[src/rtl/mem_access_ctrl.sv]
// rtl/mem_access_ctrl.sv - MEM-phase data-memory access sequencer with req/ack handshake
`timescale 1ns/1ps
module mem_access_ctrl #(
  parameter int TIMEOUT = 16,
  parameter int CNT_W   = 5
) (
  input  logic        clk,
  input  logic        rst,
  input  logic        start,
  input  logic [5:0]  opcode,
  input  logic [31:0] addr,
  input  logic [31:0] wdata,
  output logic        busy,
  output logic        done,
  output logic        err_adel,
  output logic        err_ades,
  output logic [31:0] rdata,
  output logic        mem_req,
  output logic        mem_we,
  output logic [3:0]  mem_be,
  output logic [29:0] mem_addr,
  output logic [31:0] mem_wdata,
  input  logic        mem_ack,
  input  logic [31:0] mem_rdata
);

  typedef enum logic [1:0] {IDLE, REQ, DONE, ERR} state_t;

  localparam logic [1:0] SZ_BYTE = 2'd0;
  localparam logic [1:0] SZ_HALF = 2'd1;
  localparam logic [1:0] SZ_WORD = 2'd2;

  state_t           state;
  logic [CNT_W-1:0] count;
  logic [1:0]       size_q;
  logic             signed_q;
  logic [1:0]       lane_q;

  logic        legal, is_load, is_signed, aligned;
  logic [1:0]  size_c;
  logic [3:0]  be_c;
  logic [31:0] wdata_c;
  logic [7:0]  byte_v;
  logic [15:0] half_v;
  logic [31:0] load_ext;

  assign busy = (state != IDLE);

  // Decode of the incoming request, only consumed in IDLE when start is sampled.
  always_comb begin
    legal     = 1'b1;
    is_load   = 1'b0;
    is_signed = 1'b0;
    size_c    = SZ_WORD;
    case (opcode)
      6'h23: is_load = 1'b1;
      6'h20: begin is_load = 1'b1; is_signed = 1'b1; size_c = SZ_BYTE; end
      6'h24: begin is_load = 1'b1; size_c = SZ_BYTE; end
      6'h21: begin is_load = 1'b1; is_signed = 1'b1; size_c = SZ_HALF; end
      6'h25: begin is_load = 1'b1; size_c = SZ_HALF; end
      6'h2b: size_c = SZ_WORD;
      6'h28: size_c = SZ_BYTE;
      6'h29: size_c = SZ_HALF;
      default: legal = 1'b0;
    endcase

    case (size_c)
      SZ_WORD: begin
        aligned = (addr[1:0] == 2'b00);
        be_c    = 4'b1111;
        wdata_c = wdata;
      end
      SZ_HALF: begin
        aligned = ~addr[0];
        be_c    = addr[1] ? 4'b1100 : 4'b0011;
        wdata_c = {2{wdata[15:0]}};
      end
      default: begin
        aligned = 1'b1;
        be_c    = 4'b0001 << addr[1:0];
        wdata_c = {4{wdata[7:0]}};
      end
    endcase
  end

  always_comb begin
    byte_v = mem_rdata[8*lane_q +: 8];
    half_v = lane_q[1] ? mem_rdata[31:16] : mem_rdata[15:0];
    case (size_q)
      SZ_WORD: load_ext = mem_rdata;
      SZ_HALF: load_ext = {{16{signed_q & half_v[15]}}, half_v};
      default: load_ext = {{24{signed_q & byte_v[7]}}, byte_v};
    endcase
  end

  always_ff @(posedge clk or negedge rst) begin
    if (!rst) begin
      state     <= IDLE;
      count     <= '0;
      size_q    <= SZ_BYTE;
      signed_q  <= 1'b0;
      lane_q    <= 2'b00;
      done      <= 1'b0;
      err_adel  <= 1'b0;
      err_ades  <= 1'b0;
      rdata     <= '0;
      mem_req   <= 1'b0;
      mem_we    <= 1'b0;
      mem_be    <= '0;
      mem_addr  <= '0;
      mem_wdata <= '0;
    end else begin
      done     <= 1'b0;
      err_adel <= 1'b0;
      err_ades <= 1'b0;
      case (state)
        IDLE: if (start) begin
          size_q    <= size_c;
          signed_q  <= is_signed;
          lane_q    <= addr[1:0];
          count     <= '0;
          mem_addr  <= addr[31:2];
          mem_wdata <= wdata_c;
          mem_be    <= be_c;
          mem_we    <= ~is_load;
          if (legal && aligned) begin
            state   <= REQ;
            mem_req <= 1'b1;
          end else begin
            // Illegal opcodes report on the store-side flag.
            state    <= ERR;
            done     <= 1'b1;
            err_adel <= legal & is_load;
            err_ades <= ~(legal & is_load);
          end
        end
        REQ: begin
          if (mem_ack) begin
            state   <= DONE;
            mem_req <= 1'b0;
            done    <= 1'b1;
            if (!mem_we) rdata <= load_ext;
          end else if (count == CNT_W'(TIMEOUT - 1)) begin
            state    <= ERR;
            mem_req  <= 1'b0;
            done     <= 1'b1;
            err_adel <= ~mem_we;
            err_ades <= mem_we;
          end else begin
            count <= count + 1'b1;
          end
        end
        DONE:    state <= IDLE;
        ERR:     state <= IDLE;
        default: state <= IDLE;
      endcase
    end
  end

endmodule

[config.mk]
export PLATFORM = asap7
export DESIGN_NAME = mem_access_ctrl
export DESIGN_NICKNAME = d
export VERILOG_FILES = /design/src/rtl/mem_access_ctrl.sv
export SDC_FILE = /design/constraint.sdc
export NUM_CORES = 1
export LEC_CHECK = 0
export BUFFER_PORTS_ARGS = -buffer_cell BUFx4_ASAP7_75t_R
export CORE_MARGIN = 1
export CORE_UTILIZATION = 50
export CORNER = BC
export CTS_BUF_LIST = BUFx8_ASAP7_75t_R
export DETAILED_ROUTE_END_ITERATION = 7
export PLACE_DENSITY = 0.77
export REMOVE_ABC_BUFFERS = 1
export SLEW_MARGIN = 20
export SYNTH_ARGS = -nofsm -noshare
export SYNTH_HDL_FRONTEND = slang
export SYNTH_SLANG_ARGS = --single-unit
[constraint.sdc]
# times in ps, capacitances in fF
create_clock -name clk -period 230 [get_ports clk]
set_clock_uncertainty 20 [all_clocks]
set_input_delay 34.5 -clock clk [delete_from_list [all_inputs] [get_ports clk]]
set_output_delay 34.5 -clock clk [all_outputs]
set_load 2 [all_outputs]
[asap7_excerpts/config.mk]
# Excerpt of asap7/config.mk
# A value set with ?= is a default, which the design's own settings replace.
export DONT_USE_CELLS          = *x1p*_ASAP7* *xp*_ASAP7*
export DONT_USE_CELLS          += SDF* ICG*
export IO_PLACER_H             ?= M4
export IO_PLACER_V             ?= M5
export MIN_ROUTING_LAYER       ?= M2
export MIN_CLK_ROUTING_LAYER   ?= M4
export MAX_ROUTING_LAYER       ?= M7
[asap7_excerpts/tech.lef]
# Excerpt of asap7/lef/asap7_tech_1x_201209.lef
LAYER M1
  TYPE ROUTING ;
  DIRECTION VERTICAL ;
  PITCH 0.036 ;
  WIDTH 0.018 ;
END M1
LAYER M2
  TYPE ROUTING ;
  DIRECTION HORIZONTAL ;
  WIDTH 0.018 ;
  PITCH 0.045 0.036 ;
END M2
LAYER M3
  TYPE ROUTING ;
  DIRECTION VERTICAL ;
  PITCH 0.036 ;
  WIDTH 0.018 ;
END M3
LAYER M4
  TYPE ROUTING ;
  DIRECTION HORIZONTAL ;
  PITCH 0.048 ;
  WIDTH 0.024 ;
END M4
LAYER M5
  TYPE ROUTING ;
  DIRECTION VERTICAL ;
  PITCH 0.048 ;
  WIDTH 0.024 ;
END M5
LAYER M6
  TYPE ROUTING ;
  DIRECTION HORIZONTAL ;
  PITCH 0.064 ;
  WIDTH 0.032 ;
END M6
LAYER M7
  TYPE ROUTING ;
  DIRECTION VERTICAL ;
  PITCH 0.064 ;
  WIDTH 0.032 ;
  TYPE ROUTING ;
  DIRECTION VERTICAL ;
END M7
# Excerpt of asap7/lef/asap7sc7p5t_28_R_1x_220121a.lef
SITE asap7sc7p5t
  CLASS CORE ;
  SIZE 0.054 BY 0.270 ;
END asap7sc7p5t
[asap7_excerpts/setRC.tcl]
# Excerpt of asap7/setRC.tcl
# kohm/um and fF/um, for estimates until the routed wires are extracted.
set_layer_rc -layer M2 -resistance 4.62311E-02 -capacitance 1.84542E-01
set_layer_rc -layer M3 -resistance 3.63251E-02 -capacitance 1.53955E-01
set_layer_rc -layer M4 -resistance 2.03083E-02 -capacitance 1.89434E-01
set_layer_rc -layer M5 -resistance 1.93005E-02 -capacitance 1.71593E-01
set_layer_rc -layer M6 -resistance 1.18619E-02 -capacitance 1.76146E-01
set_layer_rc -layer M7 -resistance 1.25311E-02 -capacitance 1.47030E-01
set_wire_rc -signal -resistance 3.23151E-02 -capacitance 1.73323E-01
set_wire_rc -clock -resistance 5.13971E-02 -capacitance 1.44549E-01
[asap7_excerpts/cells.lib]
/* Parts of the Liberty data used for synthesis and timing (excerpt, values as in the source).
   Cells: for some kinds of gate, the type with the most total area after synthesis of the first
   run. It also covers part of the worst setup path after synthesis of the first run. Some of that
   path's arcs have their delay table, with only the index points near the path's slews and loads.
   All files have the units and conditions of the first. Other cells, attributes and tables are
   omitted. */
/* asap7/lib/NLDM/asap7sc7p5t_AO_RVT_FF_nldm_211120.lib.gz */
library (asap7sc7p5t_AO_RVT_FF_nldm_211120) {
  delay_model : table_lookup;
  capacitive_load_unit (1,ff);
  leakage_power_unit : "1pW";
  time_unit : "1ps";
  voltage_unit : "1V";
  nom_temperature : 0;
  nom_voltage : 0.77;
  operating_conditions (PVT_0P77V_0C) {
    process : 1;
    temperature : 0;
    voltage : 0.77;
  }
  cell (AO21x1_ASAP7_75t_R) {
    area : 0.08748;
    leakage_power () {
      value : 82.0151;
    }
    pin (Y) {
      direction : output;
      function : "(A1 * A2) + (B)";
    }
    pin (A1) {
      direction : input;
      capacitance : 0.620008;
    }
    pin (A2) {
      direction : input;
      capacitance : 0.634173;
    }
    pin (B) {
      direction : input;
      capacitance : 0.634463;
    }
  }
}
/* asap7/lib/NLDM/asap7sc7p5t_INVBUF_RVT_FF_nldm_220122.lib.gz */
library (asap7sc7p5t_INVBUF_RVT_FF_nldm_211120) {
  lu_table_template (delay_template_7x7_x1) {
    variable_1 : input_net_transition;
    variable_2 : total_output_net_capacitance;
  }
  cell (BUFx6f_ASAP7_75t_R) {
    area : 0.1458;
    pin (Y) {
      direction : output;
      function : "A";
      timing () {
        related_pin : "A";
        timing_sense : positive_unate;
        timing_type : combinational;
        cell_rise (delay_template_7x7_x1) {
          index_1 ("10, 20, 40");
          index_2 ("5.76, 11.52, 23.04");
          values ( \
            "14.4453, 17.3573, 22.7503", \
            "17.0001, 19.9247, 25.3504", \
            "20.5212, 23.5191, 28.9429" \
          );
        }
      }
    }
    pin (A) {
      direction : input;
      capacitance : 1.33316;
    }
  }
  cell (INVx1_ASAP7_75t_R) {
    area : 0.04374;
    leakage_power () {
      value : 32.6162;
    }
    pin (Y) {
      direction : output;
      function : "!A";
      timing () {
        related_pin : "A";
        timing_sense : negative_unate;
        timing_type : combinational;
        cell_fall (delay_template_7x7_x1) {
          index_1 ("40, 80, 160");
          index_2 ("2.88, 5.76");
          values ( \
            "18.6943, 27.2499", \
            "24.021, 35.6269", \
            "30.6629, 45.8437" \
          );
        }
      }
    }
    pin (A) {
      direction : input;
      capacitance : 0.683716;
    }
  }
}
/* asap7/lib/NLDM/asap7sc7p5t_OA_RVT_FF_nldm_211120.lib.gz */
library (asap7sc7p5t_OA_RVT_FF_nldm_211120) {
  lu_table_template (delay_template_7x7_x1) {
    variable_1 : input_net_transition;
    variable_2 : total_output_net_capacitance;
  }
  cell (OA31x2_ASAP7_75t_R) {
    area : 0.2187;
    pin (Y) {
      direction : output;
      function : "(A1 * B1) + (A2 * B1) + (A3 * B1)";
      timing () {
        related_pin : "A1";
        timing_sense : positive_unate;
        timing_type : combinational;
        cell_rise (delay_template_7x7_x1) {
          index_1 ("5, 10, 20, 40");
          index_2 ("1.44, 2.88");
          values ( \
            "21.0511, 23.8419", \
            "22.3755, 25.1763", \
            "25.3348, 28.122", \
            "30.8592, 33.5804" \
          );
        }
      }
    }
    pin (A1) {
      direction : input;
      capacitance : 0.976859;
    }
    pin (A2) {
      direction : input;
      capacitance : 0.981166;
    }
    pin (A3) {
      direction : input;
      capacitance : 1.15869;
    }
    pin (B1) {
      direction : input;
      capacitance : 0.556164;
    }
  }
}
/* asap7/lib/NLDM/asap7sc7p5t_SIMPLE_RVT_FF_nldm_211120.lib.gz */
library (asap7sc7p5t_SIMPLE_RVT_FF_nldm_250407) {
  lu_table_template (delay_template_7x7) {
    variable_1 : input_net_transition;
    variable_2 : total_output_net_capacitance;
  }
  cell (NOR3x2_ASAP7_75t_R) {
    area : 0.2916;
    pin (Y) {
      direction : output;
      function : "(!A * !B * !C)";
      timing () {
        related_pin : "A";
        timing_sense : negative_unate;
        timing_type : combinational;
        cell_rise (delay_template_7x7) {
          index_1 ("10, 20");
          index_2 ("5.76, 11.52");
          values ( \
            "14.1009, 21.7628", \
            "16.9854, 24.6814" \
          );
        }
      }
    }
    pin (A) {
      direction : input;
      capacitance : 2.90047;
    }
    pin (B) {
      direction : input;
      capacitance : 2.83544;
    }
    pin (C) {
      direction : input;
      capacitance : 2.63188;
    }
  }
}
/* asap7/lib/NLDM/asap7sc7p5t_SEQ_RVT_FF_nldm_220123.lib */
library (asap7sc7p5t_SEQ_RVT_FF_nldm_220123) {
  lu_table_template (delay_template_7x7) {
    variable_1 : input_net_transition;
    variable_2 : total_output_net_capacitance;
  }
  cell (DFFASRHQNx1_ASAP7_75t_R) {
    area : 0.37908;
    leakage_power () {
      value : 190.671;
    }
    pin (QN) {
      direction : output;
      function : "IQN";
      timing () {
        related_pin : "CLK";
        timing_sense : non_unate;
        timing_type : rising_edge;
        cell_rise (delay_template_7x7) {
          index_1 ("5, 10");
          index_2 ("2.88, 5.76");
          values ( \
            "46.3054, 55.9834", \
            "47.8334, 57.5094" \
          );
        }
      }
    }
    pin (CLK) {
      direction : input;
      capacitance : 0.503152;
    }
    pin (D) {
      direction : input;
      capacitance : 0.623429;
    }
    pin (RESETN) {
      direction : input;
      capacitance : 0.802909;
    }
    pin (SETN) {
      direction : input;
      capacitance : 1.16446;
    }
    ff (IQN,IQNN) {
      clear : "!SETN";
      clocked_on : "CLK";
      next_state : "!D";
      preset : "!RESETN";
    }
  }
}
Cells and area after synthesis of the first run, for the excerpt's cell types
{"lib_cell": "DFFASRHQNx1", "count": 115, "area_um2": 43.594}
{"lib_cell": "AO21x1", "count": 83, "area_um2": 7.261}
{"lib_cell": "INVx1", "count": 133, "area_um2": 5.817}
{"lib_cell": "OA31x2", "count": 16, "area_um2": 3.499}
{"lib_cell": "BUFx6f", "count": 4, "area_um2": 0.583}
{"lib_cell": "NOR3x2", "count": 1, "area_um2": 0.292}
{"lib_cell": "types not in the excerpt (28)", "count": 345, "area_um2": 35.867}
{"lib_cell": "all cells", "count": 697, "area_um2": 96.913}

Worst setup path after synthesis of the first run, arc by arc
Ideal clock, no wire load.
{"block": "synth_path_start", "path_type": "reg2reg", "launch_clock_arrival_ps": 0.0}
{"lib_cell": "DFFASRHQNx1", "pins": "CLK->QN", "edges": "rise->rise", "input_slew_ps": 0.0, "load_cap_fF": 5.10, "arc_delay_ps": 52.2}
{"lib_cell": "INVx1", "pins": "A->Y", "edges": "rise->fall", "input_slew_ps": 40.1, "load_cap_fF": 5.30, "arc_delay_ps": 25.9}
{"lib_cell": "OA211x2", "pins": "C->Y", "edges": "fall->fall", "input_slew_ps": 33.4, "load_cap_fF": 3.54, "arc_delay_ps": 40.7}
{"lib_cell": "NOR3x2", "pins": "A->Y", "edges": "fall->rise", "input_slew_ps": 16.6, "load_cap_fF": 6.50, "arc_delay_ps": 17.0}
{"lib_cell": "BUFx6f", "pins": "A->Y", "edges": "rise->rise", "input_slew_ps": 26.7, "load_cap_fF": 9.59, "arc_delay_ps": 20.1}
{"lib_cell": "OA31x2", "pins": "A1->Y", "edges": "rise->rise", "input_slew_ps": 13.4, "load_cap_fF": 0.62, "arc_delay_ps": 21.8}
{"block": "synth_capture", "t_arrival_ps": 177.8, "required_time_ps": 195.3, "setup_slack_ps": 17.5}

==> results of run 1 <==
==> critical path: cells and delay by family (launching register included) <==
kind,cells,cell delay (ps)
flops,1,58
buf+inv,2,40
simple gates,2,44
compound gates,2,24
==> report_power, final <==
part | internal [mW] | switching [mW] | total [mW]
clock network | 0.392 | 0.308 | 0.700
registers | 1.25 | 0.199 | 1.45
logic | 1.22 | 0.994 | 2.22
==> final cells by class <==
cell class	count	area, sq um
Sequential cell	115	43.6
Clock inverter	12	0.802
Inverter	135	5.93
Clock buffer	19	3.32
Tie cell	115	5.03
Tap cell	102	2.97
Fill cell	993	57.5
Multi-Input combinational cell	397	43.4
Timing Repair Buffer	299	28.5
==> synth_stat cells, types with 9 or more instances <==
cell         instances
INVx1              133
OR2x2               12
AO221x1              9
OA31x2              16
AOI21x1             14
NAND2x1             37
AND2x2              61
AO32x1              25
BUFx2               38
AND4x1               9
AO21x1              83
AOI211x1            16
OA21x2              36
DFFASRHQNx1        115
OA211x2             24
==> per-stage QoR <==
| stage | instances | hold WS, ps |
|---|---|---|
| 6_report | 1194 | 1.60 |
| 5_1_grt | 1194 | 0.0643 |
| 4_1_cts | 1191 | 0.106 |
| 3_5_place_dp | 1097 | 19.4 |
| 3_3_place_gp | 1097 | 19.4 |
| 2_1_floorplan | 762 | -2.40 |
==> sequential cells by signal, indices dropped and copies added, names as in the netlist <==
register   cells
count          5
done           1
err_adel       1
err_ades       1
lane_q         2
mem_addr      30
mem_be         4
mem_req        1
mem_wdata     32
mem_we         1
rdata         32
signed_q       1
size_q         2
state          2
==> layer usage <==
layer | global-route usage | up-vias
M4 | 0.0574 | 133
M7 | 0 | -
M2 | 0.252 | 4167
M1 | - | 3011
M3 | 0.219 | 644
M6 | 0 | 0
M5 | 0.0424 | 0
==> repair_timing <==
item | 4_1_cts | 5_1_grt
hold endpoints to repair | 89 | 3
setup endpoints to repair | 0 | 0
hold buffers | 63 | 3
==> cell families (layout without fill, tap and decap cells) <==
kind of cell | after synthesis | in the layout | synth area share
xor gates and xnor gates | 1 | 1 | 0.00165
other | 1 | 115 | 0.000451
and+or+nand+nor | 159 | 159 | 0.151
AOI/OAI and AO/OA | 237 | 237 | 0.295
DFF | 115 | 115 | 0.450
buffers and inverters | 184 | 465 | 0.102
==> path summary, 6_finish.rpt <==
kind / start / endpoint / cells after the start
min in group asynchronous: rst / mem_addr[6]$_DFFE_PN0P_ / 3
max in group asynchronous: rst / mem_addr[12]$_DFFE_PN0P_ / 4
hold / removal: mem_ack / mem_req$_DFFE_PN0P_ / 3
setup reg to reg: state[0]$_DFFE_PN0P_ / mem_wdata[22]$_DFFE_PN0P_ / 6
setup / recovery: state[0]$_DFFE_PN0P_ / mem_wdata[22]$_DFFE_PN0P_ / 6
hold reg to reg: mem_be[2]$_DFFE_PN0P_ / mem_be[2]$_DFFE_PN0P_ / 1
==> reports/metrics.cfg, run 1 <==
[status]
status = complete, no violations

[critical_path]
startpoint_type = flip-flop
crit_type = reg2reg
critical-path-max-stage-delay_ps = 58
r2r_slack_ps = 9
cp.arrival_ps = 233
crit_chain = NAND2x1 > OR2x2 > BUFx6f > AOI211x1 > BUFx2 > AOI21x1
cp_max_fo = 44
slowest_stage = DFFASRHQNx1
critical_path_required_ps = 242
setup.worst_path.end_class = flip-flop

[yosys]
synth_largest_area_cell = DFFASRHQNx1
yosysUniqueCellTypes = 34
avgSynthCellArea_sq_um = 0.139
synth_cells = 697
synth.area.top_cells = DFFASRHQNx1, AO21x1, INVx1
async_reset_ff_frac = 1.00
yosysSeqAreaShare = 0.450
ys.flop_type = DFFASRHQNx1
synth-seq-cells = 115
yosysWarningCount = 1
yosys.area.top_type_share = 0.450
synth.cell_area_sq_um = 96.9

[final_layout]
design_area_sq_um = 134
final_cell_mix = BUFx4, INVx1, DFFASRHQNx1, TIEHIx1, AO21x1
area_growth_pct = 37.8
final_common_cell = BUFx4
finalNetCount = 1186
insertedDiodeCount = 0
final_util = 0.699
layout-drive-gt1-share = 0.451

[placement]
dp_slack_ps = 15.7
post_dp_cell_area_sq_um = 125
numPortBuffers = 209
hpwl_microns = 1710
place_congestion = 0.609

[drt]
drt_iter0_markers = 237
vias = 7955
drt_first_pass_iters = 4
drc = 0
routedWlPerCell_microns = 1.98
m2_length_microns = 791
top_layer = M5
antenna_left = 0
wl_microns = 2360
vias_per_cell = 6.66
wl_m4_microns = 360
wl_m3_microns = 1090

[sta]
fin_crit_ps = 221
hold_violations = 0
finalCritPeriodShare = 0.961
setup_ws_ps = 8.99
setup_violations = 0
rsz0062_at_grt = no
max_slew_margin = 0.710
final_max_slew_viol_count = 0
fin_setup_tns_ps = 0
fmax_ghz = 4.52
tightest_slew_ps = 92.7

[power]
ir_drop_v = 0.00812
p_leak_nw = 68.7
finalPower_mw = 4.37
p_per_area_nw_per_um2 = 32700

[clocking]
cts_tree = built
clkLatencyLatePin_ps = 47
path_clk_slew_ps = 11
cts_max_level = 4
postCtsSetupRepairBufs = 0
ctsResizeCount = 0
clock-sinks = 115
ctsRootBufferMaster = BUFx8
cts.path.max_buffers = 2
numCtsBuffers = 17

[grt]
grt_pass1_vias = 7486
grt_use_total = 0.115
gr-total-overflow = 0
grt_pass1_wl_microns = 3690
grt_max_degree = 57

[floorplanning]
placementRows = 51
die_area_sq_um = 254
die_y_microns = 15.9
io_pins = 210
core_sq_um = 191
die_w_microns = 15.9
start_util = 0.507

[hold_path]
worstHoldPathType = in2reg

[job]
drv_cap = 0

No activity file was read; power rests on OpenSTA's default activity.
==> run 2: changes to the inputs <==
Settings changed: ABC_AREA set to 1, PLACE_DENSITY 0.77 to not set, PLACE_DENSITY_LB_ADDON set to 0.05.
==> reports/metrics.cfg, run 2 <==
[final_layout]
design_area_sq_um = 136
finalNetCount = 1253
insertedDiodeCount = 0
final_cell_mix = BUFx4, BUFx2, INVx1
final_common_cell = BUFx4
top_regs = mem_wdata: 32 flops, rdata: 32 flops, mem_addr: 30 flops
layout-drive-gt1-share = 0.414
area_growth_pct = 49.8

[grt]
grt_pass1_wl_microns = 3730
grt_pass1_vias = 7661
gr-total-overflow = 0
grt_use_total = 0.120
grt_max_degree = 62

[status]
status = complete, no violations

[power]
ir_drop_v = 0.00948
p_leak_nw = 70.0
p_seq_frac = 0.320
intPower_mw = 2.94
combPwrFrac = 0.522
p_sw_frac = 0.383
net-switching-power_mw = 1.82
p_clk_frac = 0.157
finalPower_mw = 4.76
p_per_area_nw_per_um2 = 35000

[yosys]
yosys-top-cells-count = INVx1, DFFASRHQNx1, NOR2x1
synth.area.top_cells = DFFASRHQNx1, AOI21x1, NOR2x1
synth-seq-cells = 115
yosys.area.top_type_share = 0.480
synth.most_common_cell = INVx1
synth_largest_area_cell = DFFASRHQNx1
yosysUniqueCellTypes = 28
synth.cell_area_sq_um = 90.8
async_reset_ff_frac = 1.00
ys.flop_type = DFFASRHQNx1
avgSynthCellArea_sq_um = 0.139
synth_cells = 653
yosysWarningCount = 1
yosysSeqAreaShare = 0.480

[critical_path]
critical_path_required_ps = 251
crit_type = reg2reg
reg2reg_depth = 5
cp_max_fo = 61
setup.worst_path.end_class = flip-flop
cp.arrival_ps = 237
startpoint_type = flip-flop

[sta]
hold_violations = 0
fin_crit_ps = 215
final_max_slew_viol_count = 0
max_slew_margin = 0.609
hold-worst-slack_ps = 1.16
rsz0062_at_grt = no
finalCritPeriodShare = 0.936
fmax_ghz = 4.64
tightest_slew_ps = 125
setup_violations = 0

[drt]
wl_m3_microns = 1200
wl_microns = 2300
vias = 7738
vias_per_cell = 6.15
drc = 0
wl_m4_microns = 238
drt_iter0_markers = 176
antenna_left = 0
routedWlPerCell_microns = 1.83
drt_first_pass_iters = 4
m2_length_microns = 762

[job]
drv_cap = 0

[floorplanning]
die_y_microns = 15.5
start_util = 0.510
die_area_sq_um = 239
core_sq_um = 178
io_pins = 210
placementRows = 49
die_w_microns = 15.5

[hold_path]
worstHoldPathType = in2reg
min_path_cells = 4

[placement]
place_congestion = 0.568
post_dp_cell_area_sq_um = 120
hpwl_microns = 1630
numPortBuffers = 209

[clocking]
numCtsBuffers = 17
cts_tree = built
path_clk_slew_ps = 12
clkLatencyLatePin_ps = 46
clock-sinks = 115
cts_max_level = 4
ctsRootBufferMaster = BUFx8
ctsResizeCount = 0
cts.path.max_buffers = 2

## run 2: changes by cell type in the layout (fill, tap and decap cells not counted), sizes merged, moves of 20 or more
| cell | delta |
|---|---|
| AOI21 | +58 |
| OA211 | -24 |
| BUF | +94 |
| AO21 | -20 |
| AND2 | -30 |
| AOI22 | +31 |
| OA21 | -26 |
| NOR2 | +73 |
| AO32 | -25 |
## run 2: final timing paths
path / start / to / slack [ps]
hold / removal: mem_rdata[12] / rdata[12]$_DFFE_PN0P_ / 1
hold reg to reg: rdata[6]$_DFFE_PN0P_ / rdata[6]$_DFFE_PN0P_ / 20
setup reg to reg: state[0]$_DFFE_PN0P_ / mem_addr[10]$_DFFE_PN0P_ / 15
max in group asynchronous: rst / mem_addr[20]$_DFFE_PN0P_ / 104
min in group asynchronous: rst / mem_wdata[1]$_DFFE_PN0P_ / 10
setup / recovery: state[0]$_DFFE_PN0P_ / mem_addr[10]$_DFFE_PN0P_ / 15
## run 2: kinds of logic after synthesis
family | synth area share
DFF | 0.480
and+or+nand+nor | 0.164
AOI/OAI and AO/OA | 0.258
xor gates and xnor gates | 0.00353
other | 0.000482
buffers and inverters | 0.0935
## run 2: power by group through the flow
| stage | sequential, mW | combinational [mW] | clock [mW] |
|---|---|---|---|
| floorplan | 1.53 | 1.60 | 0 |
| global placement | 1.53 | 2.36 | 0 |
| detailed placement | 1.54 | 2.39 | 0 |
| CTS | 1.52 | 2.49 | 0.754 |
| global route | 1.54 | 2.59 | 0.777 |
| finish | 1.52 | 2.49 | 0.749 |
## run 2: final cells by class
class / instances / area [sq um]
fillers: 889 / 41.9
inverters: 134 / 6.01
clock inverters: 12 / 0.977
flip-flops and latches: 115 / 43.6
tie cells: 115 / 5.03
clock buffers: 20 / 3.50
repair buffers: 392 / 35.3
multi-input cells: 372 / 38.7
well taps: 98 / 2.86
## run 2: worst max-delay path: stages, from the launching register on
cell and delay, ps:
DFFASRHQNx1 46, AND3x2 29, BUFx6f 38, BUFx6f 32
NOR2x1 11, AO21x1 17
## run 2: timing repair
| action | CTS | global route |
|---|---|---|
| setup buffers | 0 | 0 |
| hold endpoints to repair | 143 | 12 |
| hold buffers | 161 | 2 |
## run 2: stage by stage
step / std cells / setup TNS, ps / setup slack [ps] / util
after floorplan: 736 / -20548 / -292 / -
after global placement: 1063 / 0 / 19.5 / 0.672
after detailed placement: 1063 / 0 / 16.5 / 0.672
after CTS: 1256 / 0 / 18.8 / 0.764
after global routing: 1258 / 0 / 10.6 / 0.764
final: 1258 / 0 / 14.7 / 0.764
## run 2: routing by layer
metal  part of all wire  track usage
M2                 0.33        0.248
M3                 0.52        0.257
M4                 0.10       0.0398
M5                0.043       0.0383
M6                    0            0
M7                    0            0
==> run 3: changes to the inputs <==
Settings changed: ABC_CLOCK_PERIOD_IN_PS set to 230, BUFFER_PORTS_ARGS -buffer_cell BUFx4_ASAP7_75t_R to not set, CAP_MARGIN set to 20, DONT_BUFFER_PORTS set to 1.
==> reports/metrics.cfg, run 3 (synthesized netlist as in run 2, its figures left out) <==
[status]
status = finished, violations left
violations = hold timing, setup timing

[clocking]
cts_max_level = 4
clock-sinks = 115
cts_tree = built
path_clk_slew_ps = 11
clkLatencyLatePin_ps = 47
cts.path.max_buffers = 2
ctsRootBufferMaster = BUFx8
numCtsBuffers = 17

[placement]
numPortBuffers = 0
dp_slack_ps = 20.6
hpwl_microns = 1450
place_congestion = 0.565

[floorplanning]
start_util = 0.510
die_y_microns = 15.5
die_w_microns = 15.5
io_pins = 210
die_area_sq_um = 239
placementRows = 49
core_sq_um = 178

[final_layout]
insertedDiodeCount = 0
top_regs = mem_wdata: 32 flops, rdata: 32 flops, mem_addr: 30 flops
final_util = 0.708
n_fill_cell = 888
final_common_cell = BUFx2
final_cell_mix = BUFx2, INVx1, DFFASRHQNx1, TIEHIx1, AOI21x1
layout-drive-gt1-share = 0.389
finalNetCount = 1187
area_growth_pct = 38.8

[critical_path]
reg2reg_depth = 5
crit_chain = AND3x4 > BUFx24 > NOR2x1 > AO21x1 > BUFx2
reg2reg_from = state[0]$_DFFE_PN0P_
startpoint_type = flip-flop
critical-path-max-stage-delay_ps = 49
slowest_stage = DFFASRHQNx1
crit_buf_inv = 2
critical_path_required_ps = 241
reg2reg_to = mem_addr[20]$_DFFE_PN0P_
crit_type = reg2reg
setup.worst_path.end_class = flip-flop
cp.arrival_ps = 281
cp_max_fo = 95
r2r_slack_ps = -39
path_delay_family = simple AND/OR/NAND/NOR gates

[job]
drv_cap = 0

[sta]
max_slew_margin = 0.0127
finalCritPeriodShare = 1.17
fin_crit_ps = 269
fmax_ghz = 3.71
hold-worst-slack_ps = -0.143
setup_ws_ps = -39.4
final_max_slew_viol_count = 0
setup_violations = 26
hold_violations = 1
tightest_slew_ps = 316
rsz0062_at_grt = yes

[drt]
m2_length_microns = 758
wl_microns = 2260
drc = 0
antenna_left = 0
drt_first_pass_iters = 4
wl_m3_microns = 1130
routedWlPerCell_microns = 1.90
vias = 7616
vias_per_cell = 6.40
wl_m4_microns = 253
drt_iter0_markers = 126

[grt]
grt_pass1_vias = 6806
grt_use_total = 0.108
gr-total-overflow = 0
grt_pass1_wl_microns = 3360
grt_max_degree = 99

[power]
p_per_area_nw_per_um2 = 36300
p_leak_nw = 61.3
finalPower_mw = 4.58
ir_drop_v = 0.00835

[hold_path]
worstHoldPathType = in2async

[run 3: area by class of cell]
cell class / count / area [sq um] / area share
tap: 98 / 2.86 / 0.0227
clock inverter: 10 / 0.714 / 0.00567
clock buffer: 20 / 3.50 / 0.0278
sequential: 115 / 43.6 / 0.346
inverter: 134 / 6.04 / 0.0479
multi-input combinational: 372 / 39.6 / 0.314
tie: 115 / 5.03 / 0.0399
timing repair buffer: 326 / 24.7 / 0.196
[run 3: how the worst max path moves through the flow]
| stage | from | to | slack (ps) | depth (start not counted) |
|---|---|---|---|---|
| after floorplan | state[0]$_DFFE_PN0P_ | count[3]$_DFFE_PN0P_ | -292 | 5 |
| after global placement | state[1]$_DFFE_PN0P_ | rdata[12]$_DFFE_PN0P_ | 23 | 6 |
| after detailed placement | state[1]$_DFFE_PN0P_ | rdata[14]$_DFFE_PN0P_ | 21 | 6 |
| after CTS | state[0]$_DFFE_PN0P_ | mem_wdata[20]$_DFFE_PN0P_ | 1 | 8 |
| after global routing | state[0]$_DFFE_PN0P_ | mem_addr[20]$_DFFE_PN0P_ | -27 | 5 |
| final | state[0]$_DFFE_PN0P_ | mem_addr[20]$_DFFE_PN0P_ | -39 | 5 |
[run 3: through the flow]
stage          std cells  TNS (ps)  cell area [sq um]
6_report            1190      -740                126
5_1_grt             1190      -697                126
4_1_cts             1055         0                115
3_5_place_dp         848         0               97.9
3_3_place_gp         848         0               97.9
2_1_floorplan        736    -20548               93.3
[run 3: worst reg2reg max path, stage by stage (launching register included)]
cell         delay (ps)
DFFASRHQNx1          49
AND3x4               26
BUFx24               24
NOR2x1              106
AO21x1               17
BUFx2                14
[run 3: what timing repair did]
item,in CTS,in global routing
hold buffers,177,133
hold endpoints to repair,223,93
setup endpoints to repair,0,39
setup buffers,0,2
[run 3: per-layer routing]
layer	global-route usage	share of wire	vias up
M7	0	0	-
M6	0	0	0
M5	0.0452	0.056	0
M4	0.0463	0.11	145
M3	0.213	0.50	591
M2	0.228	0.33	4065
M1	-	-	2815
[run 3: power breakdown]
part / switching, mW / leakage (nW) / internal [mW] / total, mW
sequential: 0.265 / 13.6 / 1.28 / 1.55
combinational: 1.27 / 44.1 / 1.05 / 2.32
clock: 0.307 / 3.52 / 0.409 / 0.716
